`config.mk`:
```
export PLATFORM = ihp-sg13g2
export DESIGN_NAME = gpu_write_arbiter
export DESIGN_NICKNAME = d
export VERILOG_FILES = /design/src/rtl/gpu_arb_pkg.sv /design/src/rtl/gpu_rr_picker.sv /design/src/rtl/gpu_write_arbiter.sv
export SDC_FILE = /design/constraint.sdc
export NUM_CORES = 1
export LEC_CHECK = 0
export BUFFER_PORTS_ARGS = -buffer_cell sg13g2_buf_1
export CORE_MARGIN = 20
export CORE_UTILIZATION = 44
export DETAILED_ROUTE_END_ITERATION = 16
export PLACE_DENSITY = 0.78
export SLEW_MARGIN = 20
export SYNTH_ARGS = -nofsm -noshare
export SYNTH_HDL_FRONTEND = slang
export SYNTH_SLANG_ARGS = --single-unit
```
`constraint.sdc`:
```
create_clock -name clk -period 0.9 [get_ports clk]
set_clock_uncertainty 0.1 [all_clocks]
set_input_delay 0.135 -clock clk [delete_from_list [all_inputs] [get_ports clk]]
set_output_delay 0.135 -clock clk [all_outputs]
set_load 0.1 [all_outputs]
```
`src/rtl/gpu_arb_pkg.sv`:
```
`default_nettype none
// ============================================================================
// Module      : gpu_arb_pkg
// Description : Shared widths, FSM state encoding and write-payload type for
//               the GPU pixel-write arbiter and its round-robin picker.
// Revision    : 1.0 - initial release
// ============================================================================
package gpu_arb_pkg;

    localparam int PX_W    = 8;   // pixel byte width
    localparam int COORD_W = 6;   // column / row coordinate width

    // Arbiter FSM. CLEAR is only reachable when the clear engine is built in.
    typedef enum logic [1:0] {
        IDLE  = 2'd0,
        ISSUE = 2'd1,
        HOLD  = 2'd2,
        CLEAR = 2'd3
    } arb_state_t;

    // Registered GPU write payload; field order matches the GPU port order.
    typedef struct packed {
        logic [PX_W-1:0]    px;
        logic [COORD_W-1:0] column;
        logic [COORD_W-1:0] row;
        logic               palette;
        logic               overlay;
    } payload_t;

endpackage : gpu_arb_pkg
`default_nettype wire

```
`src/rtl/gpu_rr_picker.sv`:
```
`default_nettype none
// ============================================================================
// Module      : gpu_rr_picker
// Description : Purely combinational round-robin picker. Scans the request
//               vector starting one past the pointer (wrapping) and returns
//               the first valid requester as a one-hot grant plus its index.
// Ports       : i_valid  [NUM_REQ] request vector
//               i_ptr    [IDX_W]   last granted index
//               o_grant  [NUM_REQ] one-hot grant (all 0 when nothing valid)
//               o_idx    [IDX_W]   index of the granted requester
//               o_any              at least one requester valid
// Revision    : 1.0 - initial release
// ============================================================================
module gpu_rr_picker
    import gpu_arb_pkg::*;
#(
    parameter int NUM_REQ = 2,
    parameter int IDX_W   = (NUM_REQ > 1) ? $clog2(NUM_REQ) : 1
) (
    input  logic [NUM_REQ-1:0] i_valid,
    input  logic [IDX_W-1:0]   i_ptr,
    output logic [NUM_REQ-1:0] o_grant,
    output logic [IDX_W-1:0]   o_idx,
    output logic               o_any
);

    // Two passes give wrap-around priority without modulo arithmetic:
    // first the indices above the pointer, then those at or below it.
    always_comb begin
        o_grant = '0;
        o_idx   = '0;
        o_any   = 1'b0;
        for (int i = 0; i < NUM_REQ; i++) begin
            if (!o_any && i_valid[i] && (i > int'(i_ptr))) begin
                o_any      = 1'b1;
                o_grant[i] = 1'b1;
                o_idx      = IDX_W'(i);
            end
        end
        for (int i = 0; i < NUM_REQ; i++) begin
            if (!o_any && i_valid[i] && (i <= int'(i_ptr))) begin
                o_any      = 1'b1;
                o_grant[i] = 1'b1;
                o_idx      = IDX_W'(i);
            end
        end
    end

endmodule : gpu_rr_picker
`default_nettype wire

```
`src/rtl/gpu_write_arbiter.sv`:
```
`default_nettype none
// ============================================================================
// Module      : gpu_write_arbiter
// Description : Shares the single GPU pixel-write port among NUM_REQ
//               requesters. Round-robin arbitration, one captured request in
//               flight, a registered 1-cycle write strobe issued only when the
//               GPU reports write_available, followed by a 1-cycle hold.
//               Optional full-screen clear engine, built when the macro
//               GPU_ARB_CLEAR_EN is defined.
// Ports       : clk, rst                  clock, synchronous active-high reset
//               req_valid/req_ready       per-requester handshake (ready one-hot)
//               req_px_data/column/row/palette/overlay  packed request payloads
//               clear_start/clear_px_data clear request pulse and fill value
//               clear_busy                clear sweep in progress
//               gpu_write_available       GPU can take a write this cycle
//               gpu_write, gpu_*          registered strobe and payload to GPU
// Revision    : 1.0 - initial release
// ============================================================================
module gpu_write_arbiter
    import gpu_arb_pkg::*;
#(
    parameter int NUM_REQ = 2,
    parameter int COLS    = 64,
    parameter int ROWS    = 64
) (
    input  logic                       clk,
    input  logic                       rst,
    input  logic [NUM_REQ-1:0]         req_valid,
    output logic [NUM_REQ-1:0]         req_ready,
    input  logic [NUM_REQ*PX_W-1:0]    req_px_data,
    input  logic [NUM_REQ*COORD_W-1:0] req_column,
    input  logic [NUM_REQ*COORD_W-1:0] req_row,
    input  logic [NUM_REQ-1:0]         req_palette,
    input  logic [NUM_REQ-1:0]         req_overlay,
    input  logic                       clear_start,
    input  logic [PX_W-1:0]            clear_px_data,
    output logic                       clear_busy,
    input  logic                       gpu_write_available,
    output logic                       gpu_write,
    output logic [PX_W-1:0]            gpu_px_data,
    output logic [COORD_W-1:0]         gpu_column,
    output logic [COORD_W-1:0]         gpu_row,
    output logic                       gpu_palette,
    output logic                       gpu_overlay
);

    localparam int IDX_W = (NUM_REQ > 1) ? $clog2(NUM_REQ) : 1;
    // Pointer starts at the last requester so requester 0 wins first.
    localparam logic [IDX_W-1:0] c_ptr_rst = IDX_W'(NUM_REQ - 1);

    arb_state_t       r_state_q, w_state_d;
    logic [IDX_W-1:0] r_ptr_q,   w_ptr_d;
    payload_t         r_pl_q,    w_pl_d;
    logic             r_write_q, w_write_d;

    logic [NUM_REQ-1:0] w_grant;
    logic [IDX_W-1:0]   w_idx;
    logic               w_any;
    payload_t           w_req_pl;

    gpu_rr_picker #(
        .NUM_REQ (NUM_REQ),
        .IDX_W   (IDX_W)
    ) u_picker (
        .i_valid (req_valid),
        .i_ptr   (r_ptr_q),
        .o_grant (w_grant),
        .o_idx   (w_idx),
        .o_any   (w_any)
    );

    // Only the winner's payload slice is selected; others are never sampled.
    always_comb begin
        w_req_pl = '0;
        for (int i = 0; i < NUM_REQ; i++) begin
            if (w_grant[i]) begin
                w_req_pl.px      = req_px_data[PX_W*i +: PX_W];
                w_req_pl.column  = req_column[COORD_W*i +: COORD_W];
                w_req_pl.row     = req_row[COORD_W*i +: COORD_W];
                w_req_pl.palette = req_palette[i];
                w_req_pl.overlay = req_overlay[i];
            end
        end
    end

`ifdef GPU_ARB_CLEAR_EN
    localparam logic [COORD_W-1:0] c_last_col = COORD_W'(COLS - 1);
    localparam logic [COORD_W-1:0] c_last_row = COORD_W'(ROWS - 1);

    logic               r_clr_pend_q, w_clr_pend_d;
    logic               r_clr_busy_q, w_clr_busy_d;
    logic [PX_W-1:0]    r_clr_px_q,   w_clr_px_d;
    logic [COORD_W-1:0] r_clr_col_q,  w_clr_col_d;
    logic [COORD_W-1:0] r_clr_row_q,  w_clr_row_d;
    logic               w_clr_accept;
    logic               w_clr_last;

    // A start while one is already pending or sweeping is dropped.
    assign w_clr_accept = clear_start && !r_clr_pend_q && !r_clr_busy_q;
    assign w_clr_last   = (r_clr_col_q == c_last_col) && (r_clr_row_q == c_last_row);
`endif

    always_comb begin
        w_state_d = r_state_q;
        w_ptr_d   = r_ptr_q;
        w_pl_d    = r_pl_q;
        w_write_d = 1'b0;
        req_ready = '0;
`ifdef GPU_ARB_CLEAR_EN
        w_clr_pend_d = r_clr_pend_q;
        w_clr_busy_d = r_clr_busy_q;
        w_clr_px_d   = r_clr_px_q;
        w_clr_col_d  = r_clr_col_q;
        w_clr_row_d  = r_clr_row_q;
`endif

        case (r_state_q)
            IDLE: begin
`ifdef GPU_ARB_CLEAR_EN
                // Clear (new or pending) outranks every requester.
                if (!rst && (r_clr_pend_q || w_clr_accept)) begin
                    w_state_d    = CLEAR;
                    w_clr_busy_d = 1'b1;
                    w_clr_pend_d = 1'b0;
                    w_clr_col_d  = '0;
                    w_clr_row_d  = '0;
                    w_clr_px_d   = r_clr_pend_q ? r_clr_px_q : clear_px_data;
                    w_pl_d       = '0;
                    w_pl_d.px    = w_clr_px_d;
                end else
`endif
                if (!rst && w_any) begin
                    req_ready = w_grant;
                    w_pl_d    = w_req_pl;
                    w_ptr_d   = w_idx;
                    w_state_d = ISSUE;
                end
            end

            ISSUE: begin
                if (gpu_write_available) begin
                    w_write_d = 1'b1;
                    w_state_d = HOLD;
                end
            end

            HOLD: begin
                // One dead cycle lets the GPU drop write_available.
                w_state_d = IDLE;
`ifdef GPU_ARB_CLEAR_EN
                if (r_clr_busy_q) begin
                    if (w_clr_last) begin
                        w_clr_busy_d = 1'b0;
                    end else begin
                        if (r_clr_col_q == c_last_col) begin
                            w_clr_col_d = '0;
                            w_clr_row_d = r_clr_row_q + 1'b1;
                        end else begin
                            w_clr_col_d = r_clr_col_q + 1'b1;
                        end
                        w_pl_d        = '0;
                        w_pl_d.px     = r_clr_px_q;
                        w_pl_d.column = w_clr_col_d;
                        w_pl_d.row    = w_clr_row_d;
                        w_state_d     = CLEAR;
                    end
                end
`endif
            end

`ifdef GPU_ARB_CLEAR_EN
            CLEAR: begin
                if (gpu_write_available) begin
                    w_write_d = 1'b1;
                    w_state_d = HOLD;
                end
            end
`endif

            default: w_state_d = IDLE;
        endcase

`ifdef GPU_ARB_CLEAR_EN
        // A start arriving while busy with a requester write waits for IDLE.
        if ((r_state_q != IDLE) && w_clr_accept) begin
            w_clr_pend_d = 1'b1;
            w_clr_px_d   = clear_px_data;
        end
`endif
    end

    always_ff @(posedge clk) begin
        if (rst) begin
            r_state_q <= IDLE;
            r_ptr_q   <= c_ptr_rst;
            r_pl_q    <= '0;
            r_write_q <= 1'b0;
`ifdef GPU_ARB_CLEAR_EN
            r_clr_pend_q <= 1'b0;
            r_clr_busy_q <= 1'b0;
            r_clr_px_q   <= '0;
            r_clr_col_q  <= '0;
            r_clr_row_q  <= '0;
`endif
        end else begin
            r_state_q <= w_state_d;
            r_ptr_q   <= w_ptr_d;
            r_pl_q    <= w_pl_d;
            r_write_q <= w_write_d;
`ifdef GPU_ARB_CLEAR_EN
            r_clr_pend_q <= w_clr_pend_d;
            r_clr_busy_q <= w_clr_busy_d;
            r_clr_px_q   <= w_clr_px_d;
            r_clr_col_q  <= w_clr_col_d;
            r_clr_row_q  <= w_clr_row_d;
`endif
        end
    end

`ifdef GPU_ARB_CLEAR_EN
    assign clear_busy = r_clr_busy_q;
`else
    // Clear engine absent: its inputs and sweep dimensions have no effect.
    localparam int c_unused_dims = COLS + ROWS;
    logic w_unused_clr;
    assign w_unused_clr = ^{clear_start, clear_px_data};
    assign clear_busy   = 1'b0;
`endif

    assign gpu_write   = r_write_q;
    assign gpu_px_data = r_pl_q.px;
    assign gpu_column  = r_pl_q.column;
    assign gpu_row     = r_pl_q.row;
    assign gpu_palette = r_pl_q.palette;
    assign gpu_overlay = r_pl_q.overlay;

endmodule : gpu_write_arbiter
`default_nettype wire

```
# Yosys cells after proc, flatten, opt, wreduce, memory -nomap -nowiden
# Cells that the tools add are included.
# classes
mux,15
n_lt_le_gt_ge,2
bitwise_logic,1
n_eq_ne,3
n_reduce_logical,12
# ops
operator,count
$mux W22,2
$mux W1,8
$mux W2,4
$logic_and A1 B1 Y1,5
$ne A2 B2 Y1 const B,2
$pmux W2 S2,1
$reduce_and A2 Y1,2
$logic_not A1 Y1,3
$eq A2 B1 Y1 const B,1
$logic_not A2 Y1,1
$reduce_or A2 Y1,1
$gt A1 B1 Y1 const A,1
$le A1 B1 Y1 const A,1
$not A1 Y1,1
# totals
output_inout_bits,26
word_cells,41
ff_bits,26
inputBits,58

# Logic depth before layout (Yosys ltp)
# Gate-level depths: netlist (run 1).
# logic_depth
depth_word,13
ltp_mapped,7
depth_no_buf,3

# Cells and area by module
# Synthesis (run 1) repeated with hierarchy kept, for this count alone.
# hier_totals
hier_cells,170
hier_area_um2,2747.0
# by_module_without_submodules
mod,seq_area_each_um2,area_each_um2,instances,cells_per_inst
gpu_write_arbiter,1273.7,2698.0,1,164
gpu_rr_picker,0.0,49.0,1,6

# Worst setup path after synthesis (run 1)
# OpenSTA, ideal clock, no wires.
# synth_timing
path_type,input port to output port
from,input port rst
to,output port req_ready[0]
required_time_ns,0.665
setup_slack_ns,-0.527
stages,5
t_arrival_ns,1.192
path_buffers,3
cell_sequence,buf_8 -> or3_1 -> buf_4 -> buf_1 -> nor2_1
# synth_via
elab_chain_len,4
# synth_rtl
item,line,rtl
from (decl),gpu_write_arbiter.sv:27,"input logic rst,"
$logic_not A1 Y1,gpu_write_arbiter.sv:132,if (!rst && w_any) begin
$logic_and A1 B1 Y1,gpu_write_arbiter.sv:132,
$mux W2,gpu_write_arbiter.sv:132,
$mux W2,gpu_write_arbiter.sv:117,case (r_state_q)
to (decl),gpu_write_arbiter.sv:29,"output logic [NUM_REQ-1:0] req_ready,"
# Every way passes these cells.

# Final worst setup path (run 1)
# layout_timing
from,register r_state_q[0]
to,"register r_pl_q, in the netlist gpu_overlay"
# layout_via
elab_chain_len,2
# layout_rtl
item,line,rtl
from (decl),gpu_write_arbiter.sv:51,"arb_state_t r_state_q, w_state_d;"
from (signal assigned),gpu_write_arbiter.sv:206,r_state_q <= w_state_d;
$logic_not A2 Y1,gpu_write_arbiter.sv:117,
$reduce_and A2 Y1 (no source line),n/a,
to (signal assigned),gpu_write_arbiter.sv:208,r_pl_q <= w_pl_d;
to (decl),gpu_write_arbiter.sv:53,"payload_t r_pl_q, w_pl_d;"
# Every way passes these cells.
# A chain may end at the register's enable or synchronous reset.

==> flow_summary_export.csv, run 1 <==
group,metric,value,unit
critical_path,critPathLaunchType,"flop",
run_status,failed_checks,"negative setup slack",
timing,setup-violations-final,25,
floorplan,rows,20,
global_routing,grt_pass1_wl,11290,um
timing,maxSlewViolCount,0,
clock_tree,cts_made_buffers,5,
synthesis,syn-instance-count,200,
synthesis,yosys.area_share.simple,25.04,%
detailed_routing,first_pass_iters,4,
critical_path,arrival,1.08,ns
final_layout,mostFrequentLayoutCells,"buf_1, o21ai_1, and2_1",
floorplan,initial_utilization,47.51,%
global_routing,grt_max_degree,9,
run,cap_violations,0,
synthesis,yosys_warnings,1,
final_layout,regArea,0.001279,mm2
floorplan,n_tap_cell,0,
critical_path,crit_required,0.87,ns
power_and_ir_drop,max-vdd-ir-drop,0.004118,V
global_routing,grt_overflow,0,
critical_path,end_kind,"flop",
synthesis,synth_compound_area_share,22.21,%
final_layout,syn2layout_area_growth,48.07,%
timing,setup_tns,-4.612,ns
synthesis,synth_comb_area_leader,"simple AND/OR/NAND/NOR gates",
clock_tree,cts_hold_buf,0,
place,portBuffers,73,
synthesis,mappedNetlistArea,0.002914,mm2
power_and_ir_drop,clock_power_share,15.5,%
power_and_ir_drop,intPower,0.002247,W
timing,finalHoldViolations,0,
timing,rsz0062_at_grt,"yes",
critical_path,critPathMaxFanout,5,
synthesis,syn_area_per_cell,14.57,um2
final_layout,drive_above_1_share,18.84,%
clock_tree,insertion_delay,0.19,ns
power_and_ir_drop,switchingPower,0.0008309,W
detailed_routing,avgViaCountPerCell,5.176,
clock_tree,cts_root_buf,"buf_4",
final_layout,final_util,70.36,%
synthesis,netlist-cell-type-count,20,
global_routing,track_usage,7.059,%
clock_tree,cts_tree,"built",
detailed_routing,wire_per_inst,23.10,um
floorplan,die_w,121.4,um
power_and_ir_drop,p_per_area,713.3,mW/mm2
detailed_routing,drt_iter0_markers,100,
clock_tree,clk_pin_slew,0.05,ns
final_layout,num-nets-final,386,
final_layout,layout_commonest_cell,"buf_1",
final_layout,diodes,0,
timing,setup_ws,-0.2173,ns
run_status,status,"complete, but fails checks",
global_routing,antenna_found_initial,0,
timing,fin_crit_sh,124.1,%
detailed_routing,drc_errors,0,
synthesis,ys_seq_area_share,43.72,%
power_and_ir_drop,combPwrFrac,29.1,%
min_path,hold_class,"in -> reg",
synthesis,muxShareOfSynthArea,0.6228,%
final_layout,fillers,301,
final_layout,multi_input_area,0.001406,mm2
clock_tree,clkSinkCount,26,
clock_tree,cts_max_path_buffers,2,
place,place_congestion,0.5433,
floorplan,io_pins,84,
detailed_routing,antenna_left,0,
clock_tree,h-tree-depth,2,
power_and_ir_drop,sequentialPowerShare,55.3,%
timing,min_period,1.117,ns
place,dp_hpwl,6139,um
power_and_ir_drop,sw_frac_of_total,27.00,%
synthesis,synthXorXnorAreaFrac,0,%
detailed_routing,num_vias,1703,
floorplan,design.die.area,0.01473,mm2
power_and_ir_drop,p_leak,145.7,nW
timing,fmax,0.8951,GHz
place,pre_cts_ws,-0.1146,ns
detailed_routing,routed_wl,7599,um
floorplan,core,0.006133,mm2
critical_path,crit_type,"reg -> reg",
global_routing,grt_pass1_vias,1696,
timing,worst_slew_pin_slew,0.1988,ns
synthesis,synth_seq_cells,26,
timing,max_slew_margin,92.07,%
floorplan,die_y,121.4,um
timing,drv_fanout,0,
critical path, cell delays in order, from the launching register on:
cell and delay, ns:
dfrbpq_2 0.19, or3_2 0.22, buf_1 0.10, or2_2 0.17, buf_2 0.12, o21ai_1 0.10
timing repair:
item,4_1_cts,5_1_grt
setup buffers,5,0
resized for setup,14,6
endpoints found under the hold margin,0,0
endpoints found under the setup margin,25,25
pin swaps,15,2
routing by layer:
metal	GRT usage, %	up-vias	wire, um
Metal2	19.91	731	4539
Metal1	-	930	-
Metal4	0	0	197
Metal5	0	-	0
Metal3	9.621	42	2862
registers in the layout, summed over array words and instances (netlist names):
| register | cells |
|---|---|
| gpu_px_data | 8 |
| gpu_column | 6 |
| gpu_row | 6 |
| r_state_q | 2 |
| gpu_overlay | 1 |
| gpu_palette | 1 |
| gpu_write | 1 |
| r_ptr_q | 1 |
power by group through the flow:
stage	clock network, W	logic [W]	registers, W
floorplan	0	0.000305	0.00200
global placement	0	0.000811	0.00172
detailed placement	0	0.000822	0.00172
CTS	0.000491	0.000874	0.00170
global route	0.000538	0.000948	0.00171
finish	0.000477	0.000897	0.00170
synthesized netlist by cell type:
library cell,number,share of area [%]
o21ai_1,45,14
or3_1,1,0.44
nor2b_1,22,6.9
buf_4,2,1.0
mux2_1,1,0.62
tiehi,1,0.25
dfrbpq_1,26,44
or2_1,2,0.62
buf_1,16,4.0
tielo,1,0.25
buf_8,3,2.4
a22oi_1,22,8.2
and2_1,44,14
inv_1,1,0.19
nand3b_1,1,0.44
nor3_1,3,0.93
nand2_1,4,1.0
buf_2,1,0.31
nor2_1,3,0.75
nand2b_1,1,0.31
metrics by stage:
| step | hold WS (ns) | power (W) | std cells | area, um2 |
|---|---|---|---|---|
| after floorplan | 0.1357 | 0.002305 | 225 | 3157 |
| after global placement | 0.2205 | 0.002531 | 316 | 4032 |
| after detailed placement | 0.2231 | 0.002546 | 316 | 4032 |
| after CTS | 0.01438 | 0.003067 | 329 | 4260 |
| after global routing | 0.02229 | 0.003191 | 329 | 4315 |
| final | 0.02672 | 0.003078 | 329 | 4315 |
worst paths after layout:
kind,from,endpoint,slack [ns],depth (start not counted)
hold / removal,gpu_write_available,r_state_q[1],0.03,3
hold reg to reg,gpu_px_data[0],gpu_px_data[0],0.27,3
setup reg to reg,r_state_q[0],gpu_overlay,-0.22,5
setup / recovery,r_state_q[0],gpu_overlay,-0.22,5
layout make-up:
| type | instances | area share (%) |
|---|---|---|
| Inverter | 1 | 0.1262 |
| Timing Repair Buffer | 118 | 30.99 |
| Clock buffer | 6 | 1.850 |
| Clock inverter | 2 | 0.2523 |
| Multi-Input combinational cell | 149 | 32.59 |
| Sequential cell | 26 | 29.65 |
| Tie cell | 27 | 4.542 |
cells by family after synthesis:
kind of cell,after synthesis
compound gates,67
buf+inv,23
flops,26
mux,1
other cells,2
simple gates,81
Power figures use the tool's default switching activity.
==> run 2, diff against run 1 <==
- ABC_AREA: default -> 1
- CORE_UTILIZATION: 44 -> 45
- PLACE_DENSITY: 0.78 -> 0.77
==> flow_summary_export.csv, run 2 <==
group,metric,value,unit
clock_tree,insertion_delay,0.20,ns
floorplan,die_w,125.5,um
critical_path,rr_endpoint,"gpu_px_data[6]",
clock_tree,cts_made_buffers,5,
final_layout,diodes,0,
timing,setup_ws,-0.2477,ns
power_and_ir_drop,p_per_area,685.5,mW/mm2
timing,worst_slew_pin_slew,0.1660,ns
critical_path,crit_chain,"nor2_2, nand2_2, nor2_2, and3_2, buf_16",
run_status,status,"complete, but fails checks",
synthesis,synthTopCellsByCount,"nand3_1, nand2_1, dfrbpq_1",
synthesis,yosys-top-cells-area,"dfrbpq_1, nand3_1, nand2b_2",
detailed_routing,drt_iter0_markers,54,
floorplan,core,0.006744,mm2
final_layout,layout_commonest_cell,"buf_1",
clock_tree,cts_max_path_buffers,2,
final_layout,drive_above_1_share,45.96,%
critical_path,reg2reg_slack,-0.15,ns
timing,min_period,1.148,ns
critical_path,critPathLaunchType,"flop",
timing,rsz0062_at_grt,"yes",
floorplan,rows,21,
synthesis,syn-instance-count,221,
global_routing,grt_overflow,0,
final_layout,num-nets-final,416,
detailed_routing,antenna_left,0,
floorplan,initial_utilization,48.83,%
floorplan,io_pins,84,
final_layout,mostFrequentLayoutCells,"buf_1, nand3_1, buf_4",
timing,hold_ws,0.01846,ns
synthesis,synth_seq_cells,26,
final_layout,syn2layout_area_growth,44.41,%
place,portBuffers,73,
timing,setup_tns,-3.510,ns
detailed_routing,wire_per_inst,21.33,um
timing,fin_crit_sh,127.5,%
global_routing,grt_pass1_wl,11650,um
global_routing,grt_pass1_vias,1834,
synthesis,synth_top_area_cell,"dfrbpq_1",
global_routing,track_usage,6.707,%
critical_path,arrival,0.91,ns
detailed_routing,num_vias,1713,
timing,setup-violations-final,25,
run,cap_violations,0,
timing,maxSlewViolCount,0,
clock_tree,cts_tree,"built",
final_layout,largest_reg_flops,8,
place,place_congestion,0.5564,
power_and_ir_drop,max-vdd-ir-drop,0.003722,V
place,dp_hpwl,6143,um
critical_path,crit_required,0.66,ns
clock_tree,clkSinkCount,26,
critical_path,reg2reg_from,"r_state_q[0]",
detailed_routing,first_pass_iters,4,
min_path,hold_class,"in -> reg",
timing,drv_fanout,0,
synthesis,netlist-cell-type-count,21,
critical_path,worst_path_max_delay_cell,"dfrbpq_2",
critical_path,crit_type,"reg -> out",
timing,finalHoldViolations,0,
critical_path,rr_worst_depth,8,
synthesis,ys.flop_type,"dfrbpq_1",
clock_tree,cts_hold_buf,0,
critical_path,end_kind,"output pin",
floorplan,design.die.area,0.01576,mm2
run_status,failed_checks,"negative setup slack",
min_path,hold_end,"gpu_write",
power_and_ir_drop,p_leak,162.8,nW
critical_path,max_stage_delay,0.19,ns
synthesis,syn_area_per_cell,14.90,um2
min_path,min_from,"gpu_write_available",
detailed_routing,avgViaCountPerCell,4.772,
floorplan,n_tap_cell,0,
min_path,holdPathStages,3,
timing,fmax,0.8713,GHz
global_routing,antenna_found_initial,0,
floorplan,die_y,125.5,um
critical_path,critPathMaxFanout,4,
clock_tree,h-tree-depth,2,
synthesis,yosysMostFrequentCell,"nand3_1",
timing,max_slew_margin,93.38,%
global_routing,grt_max_degree,9,
clock_tree,cts_root_buf,"buf_4",
power_and_ir_drop,p_total,0.003260,W
detailed_routing,drc_errors,0,
critical_path,cpMostUsedCell,"nor2_2",
clock_tree,clk_pin_slew,0.05,ns
synthesis,ys_seq_area_share,38.68,%
detailed_routing,routed_wl,7657,um
synthesis,mappedNetlistArea,0.003293,mm2
synthesis,yosys.area.top_type_share,38.68,%
final_layout,fillers,330,
synthesis,yosys_warnings,1,
## run 2: kinds of logic after synthesis
family,synth area share [%]
flops,38.68
simple gates,52.84
other cells,0.4408
compound gates,0.2755
buf+inv,7.769
## run 2: worst max-delay path by stage
stage | end | depth (start not counted) | slack [ns] | start
after floorplan | req_ready[0] | 5 | -0.15 | r_state_q[1]
after global placement | gpu_column[5] | 6 | -0.09 | req_valid[1]
after detailed placement | gpu_column[2] | 7 | -0.11 | rst
after CTS | req_ready[0] | 5 | -0.24 | r_state_q[0]
after global routing | req_ready[0] | 5 | -0.31 | r_state_q[0]
final | req_ready[0] | 5 | -0.25 | r_state_q[0]
## run 2: layer usage
metal	share of wire [%]	up-vias	routed length [um]	GRT usage, %
Metal1	-	967	-	-
Metal2	52	720	4004	16.36
Metal3	45	26	3473	10.85
Metal4	2.3	0	179	0.3285
Metal5	0	-	0	0
## run 2: metrics by stage
step                      setup slack, ns  utilization (%)  instances  cell area [um2]
final                             -0.2477            70.51        359             4756
after CTS                         -0.2371            69.25        357             4670
after floorplan                   -0.1516                -        246             3525
after global placement           -0.08959            64.86        342             4375
after global routing              -0.3120            70.51        359             4756
after detailed placement          -0.1110            64.86        342             4375
## run 2: critical path: cells and delay by family, from the launching register on
family,cells,cell delay (ns)
simple gates,4,0.41
flops,1,0.19
buf+inv,1,0.10
## run 2: layout make-up
type	count	area [um2]	share of cell area [%]
multi-input combinational	172	1784	37.50
timing repair buffer	122	1339	28.16
sequential	26	1310	27.55
tie	27	196.0	4.121
clock buffer	6	79.83	1.679
inverter	4	36.29	0.7631
clock inverter	2	10.89	0.2289
## run 2: power by group
part | total [W] | internal [W] | switching, W
Clock | 0.000470 | 0.000224 | 0.000245
Combinational | 0.00107 | 0.000440 | 0.000627
Sequential | 0.00172 | 0.00169 | 0.0000329
## run 2: repair_timing
item / in CTS / in global routing
pin swaps: 13 / 13
setup buffers: 7 / 19
gates resized for setup: 16 / 11
setup endpoints to repair: 26 / 26
==> run 3, diff against run 2 <==
- RECOVER_POWER: default -> 50
==> flow_summary_export.csv, run 3 (synthesis results as in run 2) <==
group,metric,value,unit
final_layout,layout_commonest_cell,"buf_1",
detailed_routing,avgViaCountPerCell,4.788,
critical_path,rr_worst_depth,8,
detailed_routing,drt_iter0_markers,63,
global_routing,track_usage,6.707,%
power_and_ir_drop,max-vdd-ir-drop,0.003722,V
floorplan,n_tap_cell,0,
power_and_ir_drop,clock_power_share,14.5,%
critical_path,end_kind,"output pin",
place,pre_cts_ws,-0.1110,ns
critical_path,arrival,0.91,ns
detailed_routing,routed_wl,7646,um
run,cap_violations,0,
detailed_routing,antenna_left,0,
floorplan,design.die.area,0.01576,mm2
timing,fin_crit_sh,127.5,%
timing,worst_slew_pin_slew,0.2232,ns
clock_tree,h-tree-depth,2,
power_and_ir_drop,p_leak,163.1,nW
timing,setup_ws,-0.2475,ns
floorplan,die_w,125.5,um
final_layout,regArea,0.001310,mm2
detailed_routing,wl_metal2,3979,um
power_and_ir_drop,sw_frac_of_total,27.88,%
min_path,holdPathStages,3,
clock_tree,cts_hold_buf,0,
power_and_ir_drop,combPwrFrac,32.3,%
timing,min_period,1.148,ns
critical_path,critPathLaunchType,"flop",
final_layout,num-nets-final,416,
min_path,hold_class,"in -> reg",
detailed_routing,drc_errors,0,
run_status,status,"complete, but fails checks",
place,place_congestion,0.5564,
power_and_ir_drop,p_total,0.003238,W
detailed_routing,wire_per_inst,21.30,um
timing,finalHoldViolations,0,
clock_tree,cts_tree,"built",
global_routing,grt_overflow,0,
final_layout,diodes,0,
timing,rsz0062_at_grt,"yes",
floorplan,initial_utilization,48.83,%
global_routing,grt_pass1_wl,11650,um
timing,fmax,0.8714,GHz
power_and_ir_drop,switchingPower,0.0009030,W
clock_tree,cts_made_buffers,5,
critical_path,crit_required,0.66,ns
place,portBuffers,73,
final_layout,fillers,342,
timing,drv_fanout,0,
power_and_ir_drop,p_per_area,690.5,mW/mm2
floorplan,io_pins,84,
power_and_ir_drop,sequentialPowerShare,53.2,%
run_status,failed_checks,"negative setup slack",
critical_path,crit_type,"reg -> out",
clock_tree,cts_root_buf,"buf_4",
clock_tree,insertion_delay,0.20,ns
final_layout,largest_reg_flops,8,
power_and_ir_drop,intPower,0.002335,W
detailed_routing,route.metal4.wl,199,um
detailed_routing,first_pass_iters,4,
floorplan,rows,21,
timing,setup-violations-final,25,
floorplan,die_y,125.5,um
final_layout,syn2layout_area_growth,42.42,%
floorplan,core,0.006744,mm2
place,dp_hpwl,6143,um
detailed_routing,num_vias,1719,
detailed_routing,wl_metal3,3467,um
final_layout,drive_above_1_share,45.96,%
clock_tree,clk_pin_slew,0.05,ns
timing,maxSlewViolCount,0,
detailed_routing,top_layer_used,"Metal4",
clock_tree,cts_max_path_buffers,2,
critical_path,critPathMaxFanout,4,
clock_tree,clkSinkCount,26,
global_routing,grt_max_degree,9,
global_routing,antenna_found_initial,0,
final_layout,multi_input_area,0.001784,mm2
timing,max_slew_margin,91.10,%
global_routing,grt_pass1_vias,1834,
final_layout,mostFrequentLayoutCells,"buf_1, nand3_1, tiehi",
==> run 3: changes by cell type in the layout (fill, tap and decap cells not counted) <==
cell and change:
buf_2 +12, buf_4 -12
==> run 3: worst paths after layout <==
kind	start	end	slack, ns
worst max-delay path	r_state_q[0]	req_ready[0]	-0.25
worst min-delay path	gpu_write_available	gpu_write	0.02
worst max register to register	r_state_q[0]	gpu_px_data[6]	-0.15
worst min register to register	r_ptr_q	r_ptr_q	0.26
==> run 3: power by group through the flow <==
stage / registers [W] / clock network, W / logic [W]
final: 0.00172 / 0.000470 / 0.00105
after global routing: 0.00173 / 0.000532 / 0.00111
after CTS: 0.00172 / 0.000483 / 0.00103
after detailed placement: 0.00174 / 0 / 0.000963
after global placement: 0.00174 / 0 / 0.000949
after floorplan: 0.00202 / 0 / 0.000434
==> run 3: final cells by class <==
type                    count  area share [%]
inverters                   4          0.7737
tie cells                  27           4.178
flip-flops and latches     26           27.93
multi-input cells         172           38.03
clock buffers               6           1.702
clock inverters             2          0.2321
repair buffers            122           27.16
==> run 3: per-layer routing <==
metal / vias up / global-route usage [%]
Metal5: - / 0
Metal4: 0 / 0.3285
Metal3: 31 / 10.85
Metal2: 723 / 16.36
Metal1: 965 / -
==> run 3: worst max-delay path, cell delays in order (launching register included) <==
cell and delay [ns]:
dfrbpq_2 0.19, nor2_2 0.07, nand2_2 0.05, nor2_2 0.10, and3_2 0.19, buf_16 0.10
==> run 3: through the flow <==
stage / std cells / instance area, um2 / hold WS [ns] / TNS (ns) / utilization, %
5_1_grt: 359 / 4690 / 0.02957 / -4.811 / 69.55
6_report: 359 / 4690 / 0.01858 / -3.503 / 69.55
2_1_floorplan: 246 / 3525 / 0.08768 / -0.1830 / -
3_5_place_dp: 342 / 4375 / 0.2280 / -2.526 / 64.86
3_3_place_gp: 342 / 4375 / 0.2153 / -2.046 / 64.86
4_1_cts: 357 / 4670 / 0.01426 / -2.718 / 69.25
==> run 3: repair_timing <==
item | 4_1_cts | 5_1_grt
hold endpoints to repair | 0 | 0
pin swaps | 13 | 13
resized for setup | 16 | 11
endpoints found under the setup margin | 26 | 26
setup buffers | 7 | 19
